This run uses the IHP SG13G2 PDK with a modified .lib file. The gates' delay, capacitance and power values were changed, so the results differ from those of the original IHP SG13G2. The other PDK files (.lef, .gds, wire RC) are unchanged.

## src/rtl/mem_stage_pkg.sv

```systemverilog
// Shared encodings for the MEM pipeline stage: writeback select, access FSM
// states and the EX/MEM pipeline register layout.
package mem_stage_pkg;

  localparam logic [1:0] MTR_ALU  = 2'b00;
  localparam logic [1:0] MTR_MEM  = 2'b01;
  localparam logic [1:0] MTR_PC4  = 2'b10;

  localparam logic [4:0] LINK_REG = 5'd31;

  typedef enum logic {
    IDLE   = 1'b0,
    ACCESS = 1'b1
  } state_t;

  typedef struct packed {
    logic [31:0] alu;
    logic [31:0] wdata;
    logic [31:0] pc4;
    logic [4:0]  rd;
    logic        regwrite;
    logic        memread;
    logic        memwrite;
    logic [1:0]  mtr;
  } exmem_t;

endpackage

```

## src/rtl/dmem_access_fsm.sv

```systemverilog
// Data-memory access sequencer: tracks the outstanding access, counts wait
// states, and produces the stall, timeout abort and bus_error pulse.
module dmem_access_fsm
  import mem_stage_pkg::*;
#(
  parameter int unsigned TIMEOUT = 16
) (
  input  logic clk,
  input  logic reset,
  input  logic i_start,
  input  logic i_ready,
  output logic o_access,
  output logic o_memstall,
  output logic o_abort,
  output logic o_bus_error
);

  localparam logic [7:0] LAST_WAIT = 8'(TIMEOUT - 1);

  state_t     r_state;
  state_t     w_state_nxt;
  logic [7:0] r_wait_cnt;
  logic [7:0] w_wait_nxt;
  logic       r_bus_error;
  logic       w_in_access;
  logic       w_abort;
  logic       w_stall;

  always_comb begin
    w_in_access = (r_state == ACCESS);
    w_abort     = w_in_access && !i_ready && (r_wait_cnt == LAST_WAIT);
    w_stall     = w_in_access && !i_ready && !w_abort;
    w_state_nxt = r_state;
    w_wait_nxt  = r_wait_cnt;
    if (w_stall) begin
      w_wait_nxt = r_wait_cnt + 8'd1;
    end else begin
      // Not stalling means the pipeline register captures this cycle.
      w_wait_nxt  = '0;
      w_state_nxt = i_start ? ACCESS : IDLE;
    end
  end

  always_ff @(posedge clk) begin
    if (!reset) begin
      r_state     <= IDLE;
      r_wait_cnt  <= '0;
      r_bus_error <= 1'b0;
    end else begin
      r_state     <= w_state_nxt;
      r_wait_cnt  <= w_wait_nxt;
      r_bus_error <= w_abort;
    end
  end

  assign o_access    = w_in_access;
  assign o_memstall  = w_stall;
  assign o_abort     = w_abort;
  assign o_bus_error = r_bus_error;

endmodule

```

## src/rtl/mem_stage.sv

```systemverilog
// MEM pipeline stage: EX/MEM and MEM/WB registers, data-memory handshake,
// writeback select, and forwarding/hazard/stall outputs.
module mem_stage
  import mem_stage_pkg::*;
#(
  parameter int unsigned TIMEOUT = 16
) (
  input  logic        clk,
  input  logic        reset,
  input  logic        intterupt,
  input  logic [31:0] ALUoutEX,
  input  logic [31:0] memwritedataEX,
  input  logic [4:0]  regwriteaddrEX,
  input  logic [31:0] PCplus4EX,
  input  logic        RegWriteEX,
  input  logic        MemReadEX,
  input  logic        MemWriteEX,
  input  logic [1:0]  MemtoRegEX,
  input  logic        dmem_ready,
  input  logic [31:0] dmem_rdata,
  output logic        dmem_req,
  output logic        dmem_we,
  output logic [31:0] dmem_addr,
  output logic [31:0] dmem_wdata,
  output logic [31:0] ALUoutMEM,
  output logic [4:0]  regwriteaddrMEM,
  output logic        RegWriteMEM,
  output logic        MemReadMEM,
  output logic        memstall,
  output logic [31:0] regwritedataWB,
  output logic [4:0]  regwriteaddrWB,
  output logic        RegWriteWB,
  output logic        bus_error
);

  exmem_t      r_exmem;
  exmem_t      w_ex_in;
  logic [31:0] r_wb_data;
  logic [4:0]  r_wb_addr;
  logic        r_wb_we;
  logic [31:0] w_wb_data;
  logic        w_start;
  logic        w_access;
  logic        w_memstall;
  logic        w_abort;
  logic        w_bus_error;

  always_comb begin
    w_ex_in = '{alu: ALUoutEX, wdata: memwritedataEX, pc4: PCplus4EX,
                rd: regwriteaddrEX, regwrite: RegWriteEX, memread: MemReadEX,
                memwrite: MemWriteEX, mtr: MemtoRegEX};
    w_start = !intterupt && (MemReadEX || MemWriteEX);
  end

  dmem_access_fsm #(.TIMEOUT(TIMEOUT)) u_fsm (
    .clk         (clk),
    .reset       (reset),
    .i_start     (w_start),
    .i_ready     (dmem_ready),
    .o_access    (w_access),
    .o_memstall  (w_memstall),
    .o_abort     (w_abort),
    .o_bus_error (w_bus_error)
  );

  always_ff @(posedge clk) begin
    if (!reset) begin
      r_exmem <= '0;
    end else if (!w_memstall) begin
      r_exmem <= intterupt ? '0 : w_ex_in;
    end
  end

  always_comb begin
    case (r_exmem.mtr)
      MTR_MEM: w_wb_data = dmem_rdata;
      MTR_PC4: w_wb_data = r_exmem.pc4;
      default: w_wb_data = r_exmem.alu;
    endcase
  end

  always_ff @(posedge clk) begin
    if (!reset || w_memstall) begin
      r_wb_data <= '0;
      r_wb_addr <= '0;
      r_wb_we   <= 1'b0;
    end else begin
      r_wb_data <= w_wb_data;
      r_wb_addr <= r_exmem.rd;
      r_wb_we   <= r_exmem.regwrite && !w_abort;
    end
  end

  // Store wins when both read and write are flagged.
  assign dmem_req        = w_access;
  assign dmem_we         = w_access && r_exmem.memwrite;
  assign dmem_addr       = r_exmem.alu;
  assign dmem_wdata      = r_exmem.wdata;
  assign ALUoutMEM       = r_exmem.alu;
  assign regwriteaddrMEM = r_exmem.rd;
  assign RegWriteMEM     = r_exmem.regwrite;
  assign MemReadMEM      = r_exmem.memread;
  assign memstall        = w_memstall;
  assign regwritedataWB  = r_wb_data;
  assign regwriteaddrWB  = r_wb_addr;
  assign RegWriteWB      = r_wb_we;
  assign bus_error       = w_bus_error;

endmodule

```

## config.mk

```make
export PLATFORM = ihp-sg13g2
export DESIGN_NAME = mem_stage
export DESIGN_NICKNAME = d
export VERILOG_FILES = /design/src/rtl/mem_stage_pkg.sv /design/src/rtl/dmem_access_fsm.sv /design/src/rtl/mem_stage.sv
export SDC_FILE = /design/constraint.sdc
export NUM_CORES = 1
export LEC_CHECK = 0
export BUFFER_PORTS_ARGS = -buffer_cell sg13g2_buf_2
export CORE_AREA = 24 24 160 217
export DETAILED_ROUTE_END_ITERATION = 8
export DIE_AREA = 0 0 184 241
export LIB_FILES = /design/modified/sg13g2_stdcell_typ_1p20V_25C.lib
export PLACE_DENSITY_LB_ADDON = 0.1
export SLEW_MARGIN = 20
export SYNTH_ARGS = -nofsm -noshare
export SYNTH_HDL_FRONTEND = slang
export SYNTH_SLANG_ARGS = --single-unit
```

## constraint.sdc

```tcl
create_clock -name clk -period 1.36 [get_ports clk]
set_input_delay 0.272 -clock clk [delete_from_list [all_inputs] [get_ports clk]]
set_output_delay 0.272 -clock clk [all_outputs]
set_load 0.02 [all_outputs]
```

## ihp-sg13g2_excerpts/config.mk

```make
# From ihp-sg13g2/config.mk (excerpt)
# A value set with ?= is a default, which the design's own settings replace.
export DONT_USE_CELLS += \
sg13g2_lgcp_1 \
sg13g2_sighold \
sg13g2_slgcp_1 \
sg13g2_dfrbp_2
export MIN_ROUTING_LAYER    ?= Metal2
export MAX_ROUTING_LAYER    ?= Metal5
```

## ihp-sg13g2_excerpts/tech.lef

```lef
# From ihp-sg13g2/lef/sg13g2_tech.lef (excerpt)
LAYER Metal1
  TYPE ROUTING ;
  DIRECTION HORIZONTAL ;
  PITCH 0.42 ;
  WIDTH 0.16 ;
END Metal1
LAYER Metal2
  TYPE ROUTING ;
  DIRECTION VERTICAL ;
  PITCH 0.48 ;
  WIDTH 0.20 ;
END Metal2
LAYER Metal3
  TYPE ROUTING ;
  DIRECTION HORIZONTAL ;
  PITCH 0.42 ;
  WIDTH 0.20 ;
END Metal3
LAYER Metal4
  TYPE ROUTING ;
  DIRECTION VERTICAL ;
  PITCH 0.48 ;
  WIDTH 0.20 ;
END Metal4
LAYER Metal5
  TYPE ROUTING ;
  DIRECTION HORIZONTAL ;
  PITCH 0.42 ;
  WIDTH 0.20 ;
END Metal5
# From ihp-sg13g2/lef/sg13g2_stdcell.lef (excerpt)
SITE CoreSite
  CLASS CORE ;
  SIZE 0.48 BY 3.78 ;
END CoreSite
```

## ihp-sg13g2_excerpts/setRC.tcl

```tcl
# From ihp-sg13g2/setRC.tcl (excerpt)
# Resistance in kohm and capacitance in pF, per um of wire. Final timing uses extracted values instead.
set_layer_rc -layer Metal2 -resistance 2.53519E-03 -capacitance 1.69121E-04
set_layer_rc -layer Metal3 -resistance 1.54329E-03 -capacitance 1.82832E-04
set_layer_rc -layer Metal4 -resistance 6.31424E-04 -capacitance 1.66454E-04
set_layer_rc -layer Metal5 -resistance 6.84051E-04 -capacitance 8.57431E-05
set_wire_rc -signal -resistance 2.07259E-03 -capacitance 1.73072E-04
set_wire_rc -clock -resistance 2.48603E-03 -capacitance 1.44812E-04
```

## ihp-sg13g2_excerpts/modified/cells.lib

```liberty
/* modified .lib (not the original values) */
/* Excerpt of the modified library that the flow read. Cells: for some kinds of gate, the type with
   the most instances after synthesis (run 1). Some cells of the worst setup path after synthesis
   (run 1) are included. Some of that path's arcs have their delay table, with only the index points
   near the path's slews and loads. Where several tables fit an arc's edges, the slowest sets its
   delay; tables that set no delay on this path are left out. Further tables are examples, with
   their first few index points only. Other cells, attributes and tables are omitted. */
/* /design/modified/sg13g2_stdcell_typ_1p20V_25C.lib (modified) */
library (sg13g2_stdcell_typ_1p20V_25C) {
  delay_model : table_lookup;
  capacitive_load_unit (1,pf);
  leakage_power_unit : "1pW";
  time_unit : "1ns";
  voltage_unit : "1V";
  input_threshold_pct_fall : 50;
  input_threshold_pct_rise : 50;
  nom_voltage : 1.2;
  output_threshold_pct_fall : 50;
  output_threshold_pct_rise : 50;
  slew_lower_threshold_pct_fall : 20;
  slew_lower_threshold_pct_rise : 20;
  slew_upper_threshold_pct_fall : 80;
  slew_upper_threshold_pct_rise : 80;
  power_lut_template (POWER_7x7ds1) {
    variable_1 : input_transition_time;
    variable_2 : total_output_net_capacitance;
  }
  lu_table_template (TIMING_DELAY_7x7ds1) {
    variable_1 : input_net_transition;
    variable_2 : total_output_net_capacitance;
  }
  power_lut_template (passive_POWER_7x1ds1) {
    variable_1 : input_transition_time;
  }
  cell (sg13g2_a21o_1) {
    area : 12.7008;
    cell_leakage_power : 159.879;
    pin (X) {
      direction : "output";
      function : "((A1*A2)+B1)";
      timing () {
        related_pin : "B1";
        timing_sense : positive_unate;
        timing_type : combinational;
        when : "(A1 * !A2)";
        cell_rise (TIMING_DELAY_7x7ds1) {
          index_1 ("0.0186, 0.0966");
          index_2 ("0.001, 0.0234");
          values ( \
            "0.034381, 0.0774683", \
            "0.0565166, 0.100618" \
          );
        }
      }
      internal_power () {
        related_pin : "B1";
        rise_power (POWER_7x7ds1) {
          index_1 ("0.0186, 0.0966, 0.174");
          index_2 ("0.001, 0.0234");
          values ( \
            "0.00958027, 0.0102182", \
            "0.00903452, 0.00957589", \
            "0.00904538, 0.00940591" \
          );
        }
      }
    }
    pin (A1) {
      direction : "input";
      capacitance : 0.00364156;
    }
    pin (A2) {
      direction : "input";
      capacitance : 0.00376184;
    }
    pin (B1) {
      direction : "input";
      capacitance : 0.00352638;
    }
  }
  cell (sg13g2_and2_1) {
    area : 9.072;
    cell_leakage_power : 129.353;
    pin (X) {
      direction : "output";
      function : "(A*B)";
      timing () {
        related_pin : "B";
        timing_sense : positive_unate;
        timing_type : combinational;
        cell_rise (TIMING_DELAY_7x7ds1) {
          index_1 ("0.0186, 0.0966");
          index_2 ("0.001, 0.0234");
          values ( \
            "0.0758249, 0.149486", \
            "0.108907, 0.183413" \
          );
        }
      }
      internal_power () {
        related_pin : "B";
        rise_power (POWER_7x7ds1) {
          index_1 ("0.0186, 0.0966, 0.174");
          index_2 ("0.001, 0.0234, 0.039");
          values ( \
            "0.0131114, 0.0137867, 0.0137906", \
            "0.0126977, 0.0133022, 0.0134639", \
            "0.0126224, 0.0131263, 0.0131846" \
          );
        }
      }
    }
    pin (A) {
      direction : "input";
      capacitance : 0.00287309;
    }
    pin (B) {
      direction : "input";
      capacitance : 0.00286582;
    }
  }
  cell (sg13g2_buf_1) {
    area : 7.2576;
    cell_leakage_power : 143.412;
    pin (X) {
      direction : "output";
      function : "A";
      timing () {
        related_pin : "A";
        timing_sense : positive_unate;
        timing_type : combinational;
        cell_rise (TIMING_DELAY_7x7ds1) {
          index_1 ("0.0186, 0.0966");
          index_2 ("0.001, 0.0234, 0.039");
          values ( \
            "0.0357846, 0.0830268, 0.114402", \
            "0.0597415, 0.107444, 0.13887" \
          );
        }
      }
    }
    pin (A) {
      direction : "input";
      capacitance : 0.00226339;
    }
  }
  cell (sg13g2_buf_2) {
    area : 9.072;
    pin (X) {
      direction : "output";
      function : "A";
      timing () {
        related_pin : "A";
        timing_sense : positive_unate;
        timing_type : combinational;
        cell_rise (TIMING_DELAY_7x7ds1) {
          index_1 ("0.0186, 0.0966, 0.174");
          index_2 ("0.001, 0.0468");
          values ( \
            "0.0403692, 0.0908654", \
            "0.067326, 0.118601", \
            "0.0847678, 0.137109" \
          );
        }
      }
    }
    pin (A) {
      direction : "input";
      capacitance : 0.00261926;
    }
  }
  cell (sg13g2_dfrbpq_1) {
    area : 48.9888;
    cell_leakage_power : 474.78;
    pin (Q) {
      direction : "output";
      function : "IQ";
      timing () {
        related_pin : "CLK";
        timing_sense : non_unate;
        timing_type : rising_edge;
        cell_rise (TIMING_DELAY_7x7ds1) {
          index_1 ("0.0186, 0.0966, 0.174");
          index_2 ("0.001, 0.0234, 0.039");
          values ( \
            "0.134428, 0.190538, 0.22779", \
            "0.166739, 0.223344, 0.260695", \
            "0.188815, 0.245315, 0.282657" \
          );
        }
      }
    }
    pin (CLK) {
      direction : "input";
      capacitance : 0.00362828;
      internal_power () {
        rise_power (passive_POWER_7x1ds1) {
          index_1 ("0.0186, 0.0966");
          values ( \
            "0.0132562, 0.0127926" \
          );
        }
      }
    }
    pin (D) {
      direction : "input";
      capacitance : 0.0018597;
    }
    pin (RESET_B) {
      direction : "input";
      capacitance : 0.00666352;
    }
    ff (IQ,IQN) {
      clear : "RESET_B'";
      clocked_on : "CLK";
      next_state : "D";
    }
  }
  cell (sg13g2_inv_1) {
    area : 5.4432;
    cell_leakage_power : 49.1425;
    pin (Y) {
      direction : "output";
      function : "!(A)";
      timing () {
        related_pin : "A";
        timing_sense : negative_unate;
        timing_type : combinational;
        cell_rise (TIMING_DELAY_7x7ds1) {
          index_1 ("0.0186, 0.0966, 0.174");
          index_2 ("0.001, 0.0234, 0.039");
          values ( \
            "0.0166574, 0.0687665, 0.103791", \
            "0.0322651, 0.103177, 0.139597", \
            "0.040062, 0.130434, 0.171102" \
          );
        }
      }
    }
    pin (A) {
      direction : "input";
      capacitance : 0.00392841;
    }
  }
  cell (sg13g2_mux2_1) {
    area : 18.144;
    cell_leakage_power : 194.608;
    pin (X) {
      direction : "output";
      function : "(!S*A0)+(S*A1)";
      timing () {
        related_pin : "A0";
        timing_sense : positive_unate;
        timing_type : combinational;
        cell_rise (TIMING_DELAY_7x7ds1) {
          index_1 ("0.0186, 0.0966");
          index_2 ("0.001, 0.0234, 0.039");
          values ( \
            "0.0754296, 0.142855, 0.185236", \
            "0.109336, 0.177079, 0.219553" \
          );
        }
      }
    }
    pin (A0) {
      direction : "input";
      capacitance : 0.00269713;
    }
    pin (A1) {
      direction : "input";
      capacitance : 0.00279807;
    }
    pin (S) {
      direction : "input";
      capacitance : 0.0048988;
    }
  }
  cell (sg13g2_nand2_1) {
    area : 7.2576;
    cell_leakage_power : 80.4331;
    pin (Y) {
      direction : "output";
      function : "!(A*B)";
    }
    pin (A) {
      direction : "input";
      capacitance : 0.00354969;
    }
    pin (B) {
      direction : "input";
      capacitance : 0.00366309;
    }
  }
  cell (sg13g2_nand3b_1) {
    area : 12.7008;
    pin (Y) {
      direction : "output";
      function : "!(!A_N*B*C)";
      timing () {
        related_pin : "B";
        timing_sense : negative_unate;
        timing_type : combinational;
        cell_fall (TIMING_DELAY_7x7ds1) {
          index_1 ("0.0186, 0.0966, 0.174");
          index_2 ("0.001, 0.0234, 0.039");
          values ( \
            "0.0697271, 0.238601, 0.354324", \
            "0.100475, 0.280164, 0.396461", \
            "0.12154, 0.31873, 0.437171" \
          );
        }
      }
    }
    pin (A_N) {
      direction : "input";
      capacitance : 0.00273375;
    }
    pin (B) {
      direction : "input";
      capacitance : 0.0036569;
    }
    pin (C) {
      direction : "input";
      capacitance : 0.0036775;
    }
  }
  cell (sg13g2_nor2_1) {
    area : 7.2576;
    cell_leakage_power : 92.8743;
    pin (Y) {
      direction : "output";
      function : "!(A+B)";
      timing () {
        related_pin : "A";
        timing_sense : negative_unate;
        timing_type : combinational;
        cell_rise (TIMING_DELAY_7x7ds1) {
          index_1 ("0.0186, 0.0966, 0.174");
          index_2 ("0.001, 0.0234");
          values ( \
            "0.0469816, 0.193667", \
            "0.0734839, 0.228525", \
            "0.0878842, 0.25894" \
          );
        }
      }
    }
    pin (A) {
      direction : "input";
      capacitance : 0.00398329;
    }
    pin (B) {
      direction : "input";
      capacitance : 0.00382397;
    }
  }
  cell (sg13g2_o21ai_1) {
    area : 9.072;
    cell_leakage_power : 105.111;
    pin (Y) {
      direction : "output";
      function : "!((A1+A2)*B1)";
      timing () {
        related_pin : "A1";
        timing_sense : negative_unate;
        timing_type : combinational;
        cell_rise (TIMING_DELAY_7x7ds1) {
          index_1 ("0.0186, 0.0966, 0.174");
          index_2 ("0.001, 0.0234");
          values ( \
            "0.0581521, 0.194555", \
            "0.082953, 0.222748", \
            "0.0990791, 0.246876" \
          );
        }
      }
    }
    pin (A1) {
      direction : "input";
      capacitance : 0.00357384;
    }
    pin (A2) {
      direction : "input";
      capacitance : 0.00354104;
    }
    pin (B1) {
      direction : "input";
      capacitance : 0.00340221;
    }
  }
  cell (sg13g2_tiehi) {
    area : 7.2576;
    cell_leakage_power : 34.259;
    pin (L_HI) {
      direction : "output";
      function : "1";
    }
  }
  cell (sg13g2_xor2_1) {
    area : 14.5152;
    cell_leakage_power : 134.916;
    pin (X) {
      direction : "output";
      function : "(A^B)";
      timing () {
        related_pin : "A";
        timing_sense : non_unate;
        timing_type : combinational;
        cell_rise (TIMING_DELAY_7x7ds1) {
          index_1 ("0.0186, 0.0966, 0.174");
          index_2 ("0.001, 0.0234");
          values ( \
            "0.0704714, 0.2288", \
            "0.104808, 0.26852", \
            "0.12582, 0.301956" \
          );
        }
      }
    }
    pin (A) {
      direction : "input";
      capacitance : 0.00746885;
    }
    pin (B) {
      direction : "input";
      capacitance : 0.00667629;
    }
  }
}
```

# results with the modified .lib
Yosys cells after proc, flatten, opt, wreduce, memory -nomap -nowiden

Index checks and enable logic that the tools add are counted.

Register bits after elaboration: 154
Input port bits: 142
Output and inout bits: 145
Word-level logic and storage cells: 34

$add $sub $neg: 1
Equal/unequal tests: 3
Mux-type cells: 3
Reduce and logical (&&, ||, !) cells: 13

Operators with widths:

| operator              | number |
|---|---|
| $mux W106             | 1 |
| $pmux W32 S2          | 1 |
| $add A8 B1 Y8 const B | 1 |
| $eq A8 B4 Y1 const B  | 1 |
| $logic_and A1 B1 Y1   | 6 |
| $logic_not A1 Y1      | 4 |
| $eq A2 B1 Y1 const B  | 1 |
| $eq A2 B2 Y1 const B  | 1 |
| $logic_or A1 B1 Y1    | 2 |
| $reduce_and A2 Y1     | 1 |
| $mux W1               | 1 |

Longest topological paths before layout

Gate-level depths: netlist (run 1).

Word-level depth: 6
Mapped depth: 9
Mapped depth without buffers: 4

Hierarchy

Synthesis (run 1) repeated with hierarchy kept, for this count alone.

Cells, all modules: 734
Area, all modules: 13683.7 µm²

Modules (own cells, without submodules):

| module          | times used | cells each | area an instance (µm²) | seq. area each (µm²) |
|---|---|---|---|---|
| mem_stage       | 1          | 684        | 12792.8                | 7054.4 |
| dmem_access_fsm | 1          | 50         | 890.9                  | 489.9 |

Worst setup path before layout (run 1)

No wires, ideal clock.

Kind: input port to flip-flop
Start: input reset
End: register r_exmem, in the netlist dmem_wdata[0]
Setup time: 0.098 ns
Arrival: 1.050 ns
Required time: 1.262 ns
Slack: 0.212 ns
Stages: 9
Buffers on the path: 5
Cells stage by stage: buf_1 nand3b_1 buf_1 a21oi_1 buf_1 buf_2 buf_1 and2_1 a21o_1

RTL lines:

| what                   | line            | RTL |
|---|---|---|
| start: declaration     | mem_stage.sv:9  | `input logic reset,` |
| end signal: assignment | mem_stage.sv:70 | `r_exmem <= intterupt ? '0 : w_ex_in;` |
| end: declaration       | mem_stage.sv:36 | `exmem_t r_exmem;` |

Worst setup path in the final report (run 1)

Start: register u_fsm.r_wait_cnt[5]
End: output memstall

Cells in the longest elaborated chain, start to end: 4

RTL lines:

| what                     | line                  | RTL |
|---|---|---|
| start: declaration       | dmem_access_fsm.sv:22 | `logic [7:0] r_wait_cnt;` |
| start signal: assignment | dmem_access_fsm.sv:51 | `r_wait_cnt <= w_wait_nxt;` |
| $eq A8 B4 Y1             | dmem_access_fsm.sv:31 | `w_abort = w_in_access && !i_ready && (r_wait_cnt == LAST_WAIT);` |
| $logic_and A1 B1 Y1      | dmem_access_fsm.sv:31 |  |
| $logic_not A1 Y1         | dmem_access_fsm.sv:32 | `w_stall = w_in_access && !i_ready && !w_abort;` |
| $logic_and A1 B1 Y1      | dmem_access_fsm.sv:32 |  |
| end: declaration         | mem_stage.sv:29       | `output logic memstall,` |

No other way between the ends.

The excerpt's cells in the synthesized netlist (run 1)

Instances and area:

| cell                          | number | area (µm²) |
|---|---|---|
| dfrbpq_1                      | 154    | 7544.3 |
| buf_1                         | 138    | 1001.5 |
| and2_1                        | 111    | 1007.0 |
| a21o_1                        | 104    | 1320.9 |
| nand2_1                       | 35     | 254.0 |
| nor2_1                        | 33     | 239.5 |
| o21ai_1                       | 24     | 217.7 |
| mux2_1                        | 21     | 381.0 |
| buf_2                         | 9      | 81.6 |
| xor2_1                        | 6      | 87.1 |
| nand3b_1                      | 3      | 38.1 |
| inv_1                         | 2      | 10.9 |
| tiehi                         | 1      | 7.3 |
| types not in the excerpt (12) | 80     | 787.0 |
| total                         | 721    | 12978.0 |

Worst setup path after synthesis (run 1), arc by arc

No wires, ideal clock.

Kind: input port to flip-flop
Arrival at the input port: 0.2720 ns

Arc by arc:

| cell     | timing arc | transitions  | input transition (ns) | load capacitance (pF) | cell delay (ns) | arrival at the output (ns) |
|---|---|---|---|---|---|---|
| buf_1    | A to X     | rise to rise | 0.0000                | 0.0334                | 0.0972          | 0.3692 |
| nand3b_1 | B to Y     | rise to fall | 0.1035                | 0.0022                | 0.1123          | 0.4816 |
| buf_1    | A to X     | fall to fall | 0.0687                | 0.0353                | 0.1128          | 0.5943 |
| a21oi_1  | B1 to Y    | fall to rise | 0.0833                | 0.0023                | 0.0487          | 0.6430 |
| buf_1    | A to X     | rise to rise | 0.0371                | 0.0141                | 0.0692          | 0.7122 |
| buf_2    | A to X     | rise to rise | 0.0484                | 0.0261                | 0.0785          | 0.7907 |
| buf_1    | A to X     | rise to rise | 0.0464                | 0.0293                | 0.1035          | 0.8943 |
| and2_1   | B to X     | rise to rise | 0.0917                | 0.0036                | 0.1155          | 1.0098 |
| a21o_1   | B1 to X    | rise to rise | 0.0325                | 0.0018                | 0.0400          | 1.0498 |

Arrival: 1.0498 ns
Required time: 1.2617 ns
Slack: 0.2119 ns

# results with the modified .lib
==> results of run 1 <==
sequential cells by signal, indices dropped and copies added (netlist names):
name / count
regwriteaddrWB: 5
dmem_wdata: 32
ALUoutMEM: 32
RegWriteMEM: 1
MemReadMEM: 1
RegWriteWB: 1
regwritedataWB: 32
u_fsm.o_bus_error: 1
regwriteaddrMEM: 5
u_fsm.o_access: 1
u_fsm.r_wait_cnt: 8
r_exmem: 35
placed cells by master, fill, tap and decap left out, types with 2 or more instances in the layout:
cell type / count
nand2_1: 35
dfrbpq_1: 154
a21o_1: 104
nor2b_1: 2
mux2_1: 21
buf_1: 67
buf_16: 16
nand3_1: 25
buf_2: 293
a21oi_1: 12
and2_1: 111
a22oi_1: 11
buf_8: 36
nor2_1: 33
buf_4: 7
inv_1: 2
nand2b_1: 23
nand3b_1: 3
o21ai_1: 24
xor2_1: 6
tiehi: 154
area by class of cell:
class	instances	area share (%)
Timing Repair Buffer	364	18.12
Clock buffer	55	8.925
Tie cell	154	6.269
Multi-Input combinational cell	417	24.31
Sequential cell	154	42.32
Inverter	2	0.06106
layer usage:
metal	global-route usage, %	share of wire (%)	wire length [µm]
Metal2	22.47	54	16140
Metal5	0	0	0
Metal3	14.39	45	13620
Metal4	0	1.2	348
how the worst max path moves through the flow:
stage,start,depth (start not counted),slack [ps],endpoint
final,u_fsm.r_wait_cnt[5],4,90,memstall
after global routing,u_fsm.r_wait_cnt[5],4,10,memstall
after CTS,u_fsm.r_wait_cnt[4],4,50,memstall
after detailed placement,u_fsm.r_wait_cnt[4],6,160,ALUoutMEM[29]
after global placement,u_fsm.r_wait_cnt[4],6,160,ALUoutMEM[22]
after floorplan,reset,9,210,dmem_wdata[0]
logic make-up after synthesis:
group / Yosys count / share of synthesized area (%)
AND/OR/NAND/NOR: 237 / 15.94
flip-flops: 154 / 58.13
AO/OA/AOI/OAI: 152 / 13.73
buffers and inverters: 149 / 8.430
multiplexers: 21 / 2.936
XOR/XNOR: 7 / 0.7829
other: 1 / 0.05592
where the power goes:
| part | internal (mW) | switching, mW |
|---|---|---|
| registers | 7.66 | 0.0788 |
| logic | 0.430 | 0.459 |
| clock network | 3.60 | 1.68 |
per-stage QoR:
stage	cell area (µm²)	util (%)	cells	hold WS, ps	power [mW]
after global routing	17830	69.44	1146	116.2	14.29
final	17830	69.44	1146	148.6	13.91
after CTS	17830	69.43	1146	127.4	13.98
after global placement	16240	63.24	1091	246.7	8.660
after floorplan	14090	-	874	240.3	8.313
after detailed placement	16240	63.24	1091	252.0	8.671
timing repair:
item,CTS,global route
endpoints found under the setup margin,0,1
resized for setup,0,1
hold buffers,0,0
setup buffers,0,0
==> reports/results.tsv, run 1 <==
stage	metric	value	unit
synthesis	Synth top cells by count	dfrbpq_1, buf_1, and2_1	
synthesis	Synthesis Warnings	1	
synthesis	area leader, netlist	dfrbpq_1	
clocking	clk sinks	154	
route	antenna viol nets, final	0	
clocking	Root Driver	buf_8	
route	wire length per cell	26.27	µm
finish	Nets	1284	
finish	register area	7544	µm²
sta	Worst Tran Pin Value	271.5	ps
floorplanning	well-tap cell count	0	
global_routing	first-pass GRT wire length	43950	µm
clocking	total CTS buffers	49	
global_routing	GR Overflow Total	0	
setup_path	critical path cell sequence	nor4_2 > a21oi_2 > buf_1 > buf_2	
sta	final hold viol count	0	
sta	max-fanout violation count	1	
synthesis	synthesized area	12980	µm²
finish	share of layout cells above drive strength 1	31.06	%
clocking	TritonCTS clock tree	done	
sta	fmax	785.2	MHz
finish	area grow syn2layout	37.37	%
setup_path	Crit path max-delay family	simple AND/OR/NAND/NOR gates	
floorplanning	row cnt	50	
route	via count	5614	
clocking	Clock Latency Late Sink	250	ps
sta	Final Max Tran Viols	0	
sta	Final min period	1274	ps
global_routing	initial antenna violation count	0	
floorplanning	Chip Height	241	µm
pwr	PD cells	780.1	nW/µm²
setup_path	endpoint type of the worst setup path	output port	
setup_path	CP max stage delay	270	ps
setup_path	worst r2r src	u_fsm.r_wait_cnt[5]	
sta	Final TNS setup	0	ps
synthesis	Post-synth top flop	dfrbpq_1	
synthesis	synth top area cells	dfrbpq_1, a21o_1, and2_1, buf_1, mux2_1	
setup_path	CP Buf/Inv Count	2	
route	DRT Pass-1 Iters	4	
synthesis	count leader, synth	dfrbpq_1	
sta	Final WS setup	86.41	ps
worst_hold_path	hold depth	2	
synthesis	Gate Count Post-Synth	721	
sta	unrepaired setup endpoints after global routing	no	
sta	Slew Limit Headroom	89.17	%
route	Via-to-Cell Ratio	4.899	
floorplanning	I/O pin cnt	287	
worst_hold_path	WHS Endpoint	dmem_wdata[30]	
sta	final period utilization	93.65	%
placed_design	DP Wirelength	24650	µm
clocking	largest buffer count on any clock path	3	
synthesis	share of the synthesized area in the top cell type	58.13	%
global_routing	largest net degree at the start of global routing	17	
setup_path	CP Max Fanout	7	
setup_path	Critical Path AT	1000	ps
worst_hold_path	hold path startpoint	memwritedataEX[30]	
finish	area of the multi-input gates	4335	µm²
setup_path	FF-to-FF End	ALUoutMEM[29]	
route	# DRC	0	
placed_design	PortBufs	286	
job	max-cap violations	0	
floorplanning	initial core utilization	50.55	%
synthesis	syn_area_per_cell	18.00	µm²
route	initial DRC count	299	
setup_path	Crit Path Class	reg -> out	
floorplanning	core region area	25670	µm²
synthesis	Synth Register Bits	154	
floorplanning	Die W	184	µm
placed_design	dpl ws	156.3	ps
setup_path	required time at the worst-slack endpoint	1090	ps
global_routing	vias in the first global route	5987	
sta	final setup fails	0	
global_routing	gr usage total	9.009	%
setup_path	worst reg-to-reg setup slack	180	ps
pwr	Max IR drop VDD	9344	µV
clocking	H-tree depth	5	
setup_path	worst reg-to-reg path cell count	6	
run_status	failing checks	max-fanout violations	
sta	Setup Skew	5.222	ps
pwr	Leak Pwr	480.5	nW
placed_design	GPL Wtd Cong	0.6009	
setup_path	critical path's slowest cell	nor4_2	
clocking	CTS clk-pin slew, worst paths	20	ps
run_status	status	complete, but fails checks	
route	Routed WL	30110	µm
synthesis	Distinct cells, synth	25	
finish	FILL cells	1274	
floorplanning	die area	44340	µm²
worst_hold_path	HP Class	in -> reg	
synthesis	post-synthesis sequential area ratio	58.13	%
finish	Inserted Diodes	0	
setup_path	Startpoint Class	flop	
Power figures use the tool's default switching activity.
==> run 2: changes to the inputs <==
--- a/config.mk
+++ b/config.mk
@@ -6,9 +6,11 @@
 export NUM_CORES = 1
 export LEC_CHECK = 0
 export BUFFER_PORTS_ARGS = -buffer_cell sg13g2_buf_2
-export CORE_AREA = 24 24 160 217
+export CELL_PAD_IN_SITES_DETAIL_PLACEMENT = 1
+export CELL_PAD_IN_SITES_GLOBAL_PLACEMENT = 2
+export CORE_AREA = 24 24 196 267
 export DETAILED_ROUTE_END_ITERATION = 8
-export DIE_AREA = 0 0 184 241
+export DIE_AREA = 0 0 220 291
 export LIB_FILES = /design/modified/sg13g2_stdcell_typ_1p20V_25C.lib
 export PLACE_DENSITY_LB_ADDON = 0.1
 export SLEW_MARGIN = 20
# results with the modified .lib
==> reports/results.tsv, run 2 (synthesis results as in run 1) <==
stage	metric	value	unit	change
finish	FILL cells	2841		+120%
floorplanning	row cnt	63		+26%
clocking	CTS-repair resized insts	0		unchanged
route	antenna viol nets, final	0		unchanged
sta	max-fanout violation count	1		unchanged
setup_path	Crit Path Class	reg -> out		
floorplanning	core region area	40920	µm²	+59%
setup_path	Critical Path AT	990	ps	about the same
floorplanning	well-tap cell count	0		unchanged
sta	Final WS setup	95.51	ps	+9.096 ps
sta	Final Max Tran Viols	0		unchanged
pwr	PnR Total Power	13.97	mW	+0.43%
clocking	TritonCTS clock tree	done		
finish	commonest non-fill, non-tap cell in the layout	buf_2		
global_routing	largest net degree at the start of global routing	17		unchanged
finish	Biggest register	r_exmem		
setup_path	CP max stage delay	260	ps	about the same
sta	Hold Slack	143.6	ps	-5.015 ps
sta	unrepaired setup endpoints after global routing	no		
finish	share of layout cells above drive strength 1	31.62	%	+0.55 points
setup_path	critical path's slowest cell	nor4_2		
route	wire length per cell	30.28	µm	+15%
global_routing	GR Overflow Total	0		unchanged
floorplanning	initial core utilization	31.71	%	-19 points
placed_design	Area after DPL	16270	µm²	+0.19%
clocking	CTS clk-pin slew, worst paths	20	ps	about the same
sta	fmax	790.8	MHz	+0.72%
route	Routed Metal4 length	250	µm	-28%
finish	commonest non-fill, non-tap cells in the layout	buf_2, dfrbpq_1, tiehi		
clocking	clk sinks	154		unchanged
placed_design	DP Wirelength	28470	µm	+16%
placed_design	PortBufs	286		unchanged
setup_path	CP Max Fanout	6		-1
setup_path	required time at the worst-slack endpoint	1090	ps	about the same
sta	Final TNS setup	0	ps	unchanged
floorplanning	Die W	220	µm	+20%
finish	max reg flops	35		unchanged
worst_hold_path	HP Class	in -> reg		
finish	area grow syn2layout	37.59	%	
clocking	Clock Latency Late Sink	260	ps	about the same
placed_design	GPL Wtd Cong	0.5769		-4.0%
route	DRT Pass-1 Iters	4		unchanged
finish	Inserted Diodes	0		unchanged
setup_path	endpoint type of the worst setup path	output port		
run_status	status	complete, but fails checks		
pwr	Max IR drop VDD	8905	µV	-4.7%
sta	Worst Tran Pin Value	279.7	ps	+8.136 ps
setup_path	worst reg-to-reg setup slack	170	ps	about the same
global_routing	first-pass GRT wire length	50280	µm	+14%
route	Via-to-Cell Ratio	4.930		+0.64%
route	initial DRC count	199		-33%
route	Routed WL	34680	µm	+15%
route	Metal2 WL	17010	µm	+5.4%
route	via count	5645		+0.55%
route	wire length on Metal3	17420	µm	+28%
clocking	H-tree depth	5		unchanged
clocking	total CTS buffers	49		unchanged
sta	final setup fails	0		unchanged
pwr	Leak Pwr	983.0	nW	+100%
setup_path	critical path cell sequence	nor4_2 > a21oi_2 > buf_1 > buf_2		
sta	Slew Limit Headroom	88.85	%	-0.32 points
sta	final period utilization	92.98	%	-0.67 points
finish	design area	17860	µm²	+0.16%
placed_design	dpl ws	143.0	ps	-13.26 ps
floorplanning	die area	64020	µm²	+44%
clocking	largest buffer count on any clock path	3		unchanged
sta	Final min period	1264	ps	-9.096 ps
global_routing	initial antenna violation count	0		unchanged
floorplanning	I/O pin cnt	287		unchanged
clocking	Post-CTS Hold Fix Bufs	0		unchanged
run_status	failing checks	max-fanout violations		
finish	Nets	1283		-0.078%
clocking	Root Driver	buf_8		
job	max-cap violations	0		unchanged
floorplanning	Chip Height	291	µm	+21%
global_routing	vias in the first global route	6485		+8.3%
pwr	PD cells	782.2	nW/µm²	+0.26%
global_routing	gr usage total	7.214	%	-1.8 points
setup_path	Startpoint Class	flop		
sta	final hold viol count	0		unchanged
route	# DRC	0		unchanged
sta	Setup Skew	10.15	ps	+4.927 ps
[run 2: critical path: cells and delay by family, from the launching register on]
kind | cells | cell delay, ps
buffers and inverters | 2 | 170
flip-flops | 1 | 190
AND/OR/NAND/NOR | 1 | 260
AO/OA/AOI/OAI | 1 | 120
[run 2: final cells by class]
class	instances	area (µm²)	share of cell area [%]
Tie cell	154	1118	6.259
Inverter	2	10.89	0.06096
Clock buffer	55	1591	8.911
Timing Repair Buffer	363	3260	18.26
Sequential cell	154	7544	42.25
Multi-Input combinational cell	417	4333	24.26
[run 2: stage by stage]
stage	std cells	util, %
after floorplan	874	-
after global placement	1090	39.75
after detailed placement	1090	39.75
after CTS	1145	43.64
after global routing	1145	43.64
final	1145	43.64
[run 2: what timing repair did]
item / 4_1_cts / 5_1_grt
setup buffers: 0 / 0
endpoints found under the setup margin: 0 / 1
hold endpoints to repair: 0 / 0
[run 2: layer usage]
layer	global-route usage (%)	share of wire, %
Metal3	13.02	50
Metal5	0	0
Metal2	16.07	49
Metal4	0	0.72
[run 2: power breakdown]
group	switching, mW	internal (mW)
clock network	1.72	3.60
registers	0.0824	7.66
logic	0.468	0.435
total	2.27	11.7
[run 2: path summary, 6_finish.rpt]
path                       endpoint                start  cells past startpoint
hold / removal          r_exmem[41]        PCplus4EX[31]                      2
hold reg to reg   regwriteaddrWB[4]   regwriteaddrMEM[4]                      1
setup / recovery           memstall  u_fsm.r_wait_cnt[5]                      4
setup reg to reg        r_exmem[29]  u_fsm.r_wait_cnt[0]                      8
==> run 3: changes to the inputs <==
==> constraint.sdc (replaced) <==
create_clock -name clk -period 1.36 [get_ports clk]
set_input_delay 0.204 -clock clk [delete_from_list [all_inputs] [get_ports clk]]
set_output_delay 0.204 -clock clk [all_outputs]
set_load 0.02 [all_outputs]
# results with the modified .lib
==> reports/results.tsv, run 3 (synthesis results as in run 1) <==
stage	metric	value	unit	change
clocking	Root Driver	buf_8		
setup_path	critical path's slowest cell	and4_1		
sta	Slew Limit Headroom	89.75	%	+0.90 points
sta	max-fanout violation count	1		unchanged
clocking	H-tree depth	5		unchanged
sta	fmax	809.1	MHz	+2.3%
route	DR top layer	Metal4		
sta	final period utilization	90.88	%	-2.1 points
finish	register area	7544	µm²	unchanged
route	wire length on Metal3	17390	µm	-0.20%
finish	commonest non-fill, non-tap cell in the layout	buf_2		
floorplanning	initial core utilization	31.71	%	unchanged
setup_path	Startpoint Class	flop		
clocking	Post-CTS Hold Fix Bufs	0		unchanged
placed_design	Area after DPL	16210	µm²	-0.37%
clocking	CTS-repair resized insts	0		unchanged
floorplanning	row cnt	63		unchanged
route	Routed Metal4 length	502	µm	+100%
clocking	TritonCTS clock tree	done		
route	Metal2 WL	16250	µm	-4.4%
sta	final hold viol count	0		unchanged
finish	area grow syn2layout	39.65	%	
clocking	Clock Latency Late Sink	270	ps	about the same
global_routing	vias in the first global route	6413		-1.1%
route	DRT Pass-1 Iters	4		unchanged
pwr	sw power	2.274	mW	+0.18%
finish	Biggest register	r_exmem		
finish	share of layout cells above drive strength 1	30.61	%	-1.0 points
route	Routed WL	34140	µm	-1.5%
finish	area of the multi-input gates	4333	µm²	unchanged
floorplanning	die area	64020	µm²	unchanged
sta	unrepaired setup endpoints after global routing	no		
pwr	Comb power frac	6.6	%	about the same
pwr	Flop pwr share	55.3	%	about the same
global_routing	gr usage total	7.037	%	-0.18 points
clocking	clk sinks	154		unchanged
route	via count	5653		+0.14%
run_status	failing checks	max-fanout violations		
sta	Final Max Tran Viols	0		unchanged
floorplanning	Die W	220	µm	unchanged
floorplanning	well-tap cell count	0		unchanged
finish	max reg flops	35		unchanged
sta	Final min period	1236	ps	-28.51 ps
pwr	sw frac	16.24	%	about the same
setup_path	Crit Path Class	reg -> out		
placed_design	PortBufs	286		unchanged
route	initial DRC count	178		-11%
setup_path	CP Max Fanout	7		+1
global_routing	GR Overflow Total	0		unchanged
floorplanning	I/O pin cnt	287		unchanged
sta	final setup fails	0		unchanged
floorplanning	Chip Height	291	µm	unchanged
setup_path	CP max stage delay	320	ps	+60 ps
worst_hold_path	HP Class	in -> reg		
sta	Setup Skew	16.49	ps	+6.344 ps
finish	design area	18120	µm²	+1.5%
finish	Inserted Diodes	0		unchanged
sta	Final TNS setup	0	ps	unchanged
route	# DRC	0		unchanged
route	Via-to-Cell Ratio	4.861		-1.4%
setup_path	endpoint type of the worst setup path	output port		
floorplanning	core region area	40920	µm²	unchanged
placed_design	dpl ws	156.3	ps	+13.28 ps
clocking	largest buffer count on any clock path	3		unchanged
sta	Worst Tran Pin Value	257.1	ps	-22.63 ps
finish	commonest non-fill, non-tap cells in the layout	buf_2, dfrbpq_1, tiehi		
job	max-cap violations	0		unchanged
pwr	PD cells	772.4	nW/µm²	-1.3%
clocking	CTS clk-pin slew, worst paths	20	ps	about the same
setup_path	critical path cell sequence	and4_1 > a21oi_2 > buf_1 > buf_2		
route	antenna viol nets, final	0		unchanged
clocking	post-CTS setup buffer count	0		unchanged
global_routing	largest net degree at the start of global routing	17		unchanged
finish	FILL cells	2847		+0.21%
global_routing	initial antenna violation count	0		unchanged
finish	Nets	1301		+1.4%
pwr	Internal	11.72	mW	+0.23%
setup_path	required time at the worst-slack endpoint	1160	ps	+70 ps
route	wire length per cell	29.36	µm	-3.1%
clocking	total CTS buffers	49		unchanged
pwr	Clk network pwr share	38.1	%	about the same
placed_design	DP Wirelength	28100	µm	-1.3%
run_status	status	complete, but fails checks		
global_routing	first-pass GRT wire length	49020	µm	-2.5%
pwr	Max IR drop VDD	7672	µV	-14%
sta	Final WS setup	124.0	ps	+28.51 ps
setup_path	Critical Path AT	1030	ps	+40 ps
pwr	Leak Pwr	979.9	nW	-0.32%
placed_design	GPL Wtd Cong	0.5920		+2.6%
==> run 3: cell types whose count changed in the layout (fill, tap and decap cells not counted) <==
cell and change:
dlygate4sd3_1 +20, buf_1 +4, buf_2 -3, buf_8 -2
buf_4 -1
==> run 3: metrics by stage <==
| step | hold slack (ps) | instances | utilization (%) | total power [mW] |
|---|---|---|---|---|
| after floorplan | 240.3 | 874 | - | 8.313 |
| after global placement | 252.6 | 1088 | 39.60 | 8.692 |
| after detailed placement | 251.7 | 1088 | 39.60 | 8.697 |
| after CTS | 45.54 | 1143 | 43.49 | 14.10 |
| after global routing | -1.460 | 1163 | 44.29 | 14.46 |
| final | 68.89 | 1163 | 44.29 | 14.00 |
==> run 3: area by class of cell <==
type | instances | share of cell area [%]
clock buffer | 55 | 8.780
inverter | 2 | 0.06007
multi-input combinational | 417 | 23.91
sequential | 154 | 41.63
tie | 154 | 6.167
timing repair buffer | 381 | 19.46
==> run 3: worst paths after layout <==
check	start	end	slack, ps	cells after the start
worst max register to register	u_fsm.r_wait_cnt[0]	ALUoutMEM[9]	170	6
worst min register to register	regwriteaddrMEM[3]	regwriteaddrWB[3]	250	1
worst max-delay path	u_fsm.r_wait_cnt[0]	memstall	120	4
worst min-delay path	PCplus4EX[25]	r_exmem[35]	70	2
==> run 3: per-layer routing <==
layer   vias to the layer above  GRT usage (%)
Metal1                     3142              -
Metal4                        0        0.06817
Metal5                        -              0
Metal2                     2471          15.37
Metal3                       40          12.89
==> run 3: worst max-delay path, delay by kind of cell (launching register included) <==
kind | cells | cell delay, ps
AND/OR/NAND/NOR | 1 | 320
flip-flops | 1 | 190
buffers and inverters | 2 | 160
AO/OA/AOI/OAI | 1 | 110
==> run 3: power groups by stage <==
stage | Clock, mW | Combinational, mW | Sequential (mW)
floorplan | 0 | 0.524 | 7.79
global placement | 0 | 0.903 | 7.79
detailed placement | 0 | 0.904 | 7.79
CTS | 5.44 | 0.907 | 7.75
global route | 5.68 | 1.02 | 7.76
finish | 5.33 | 0.928 | 7.74
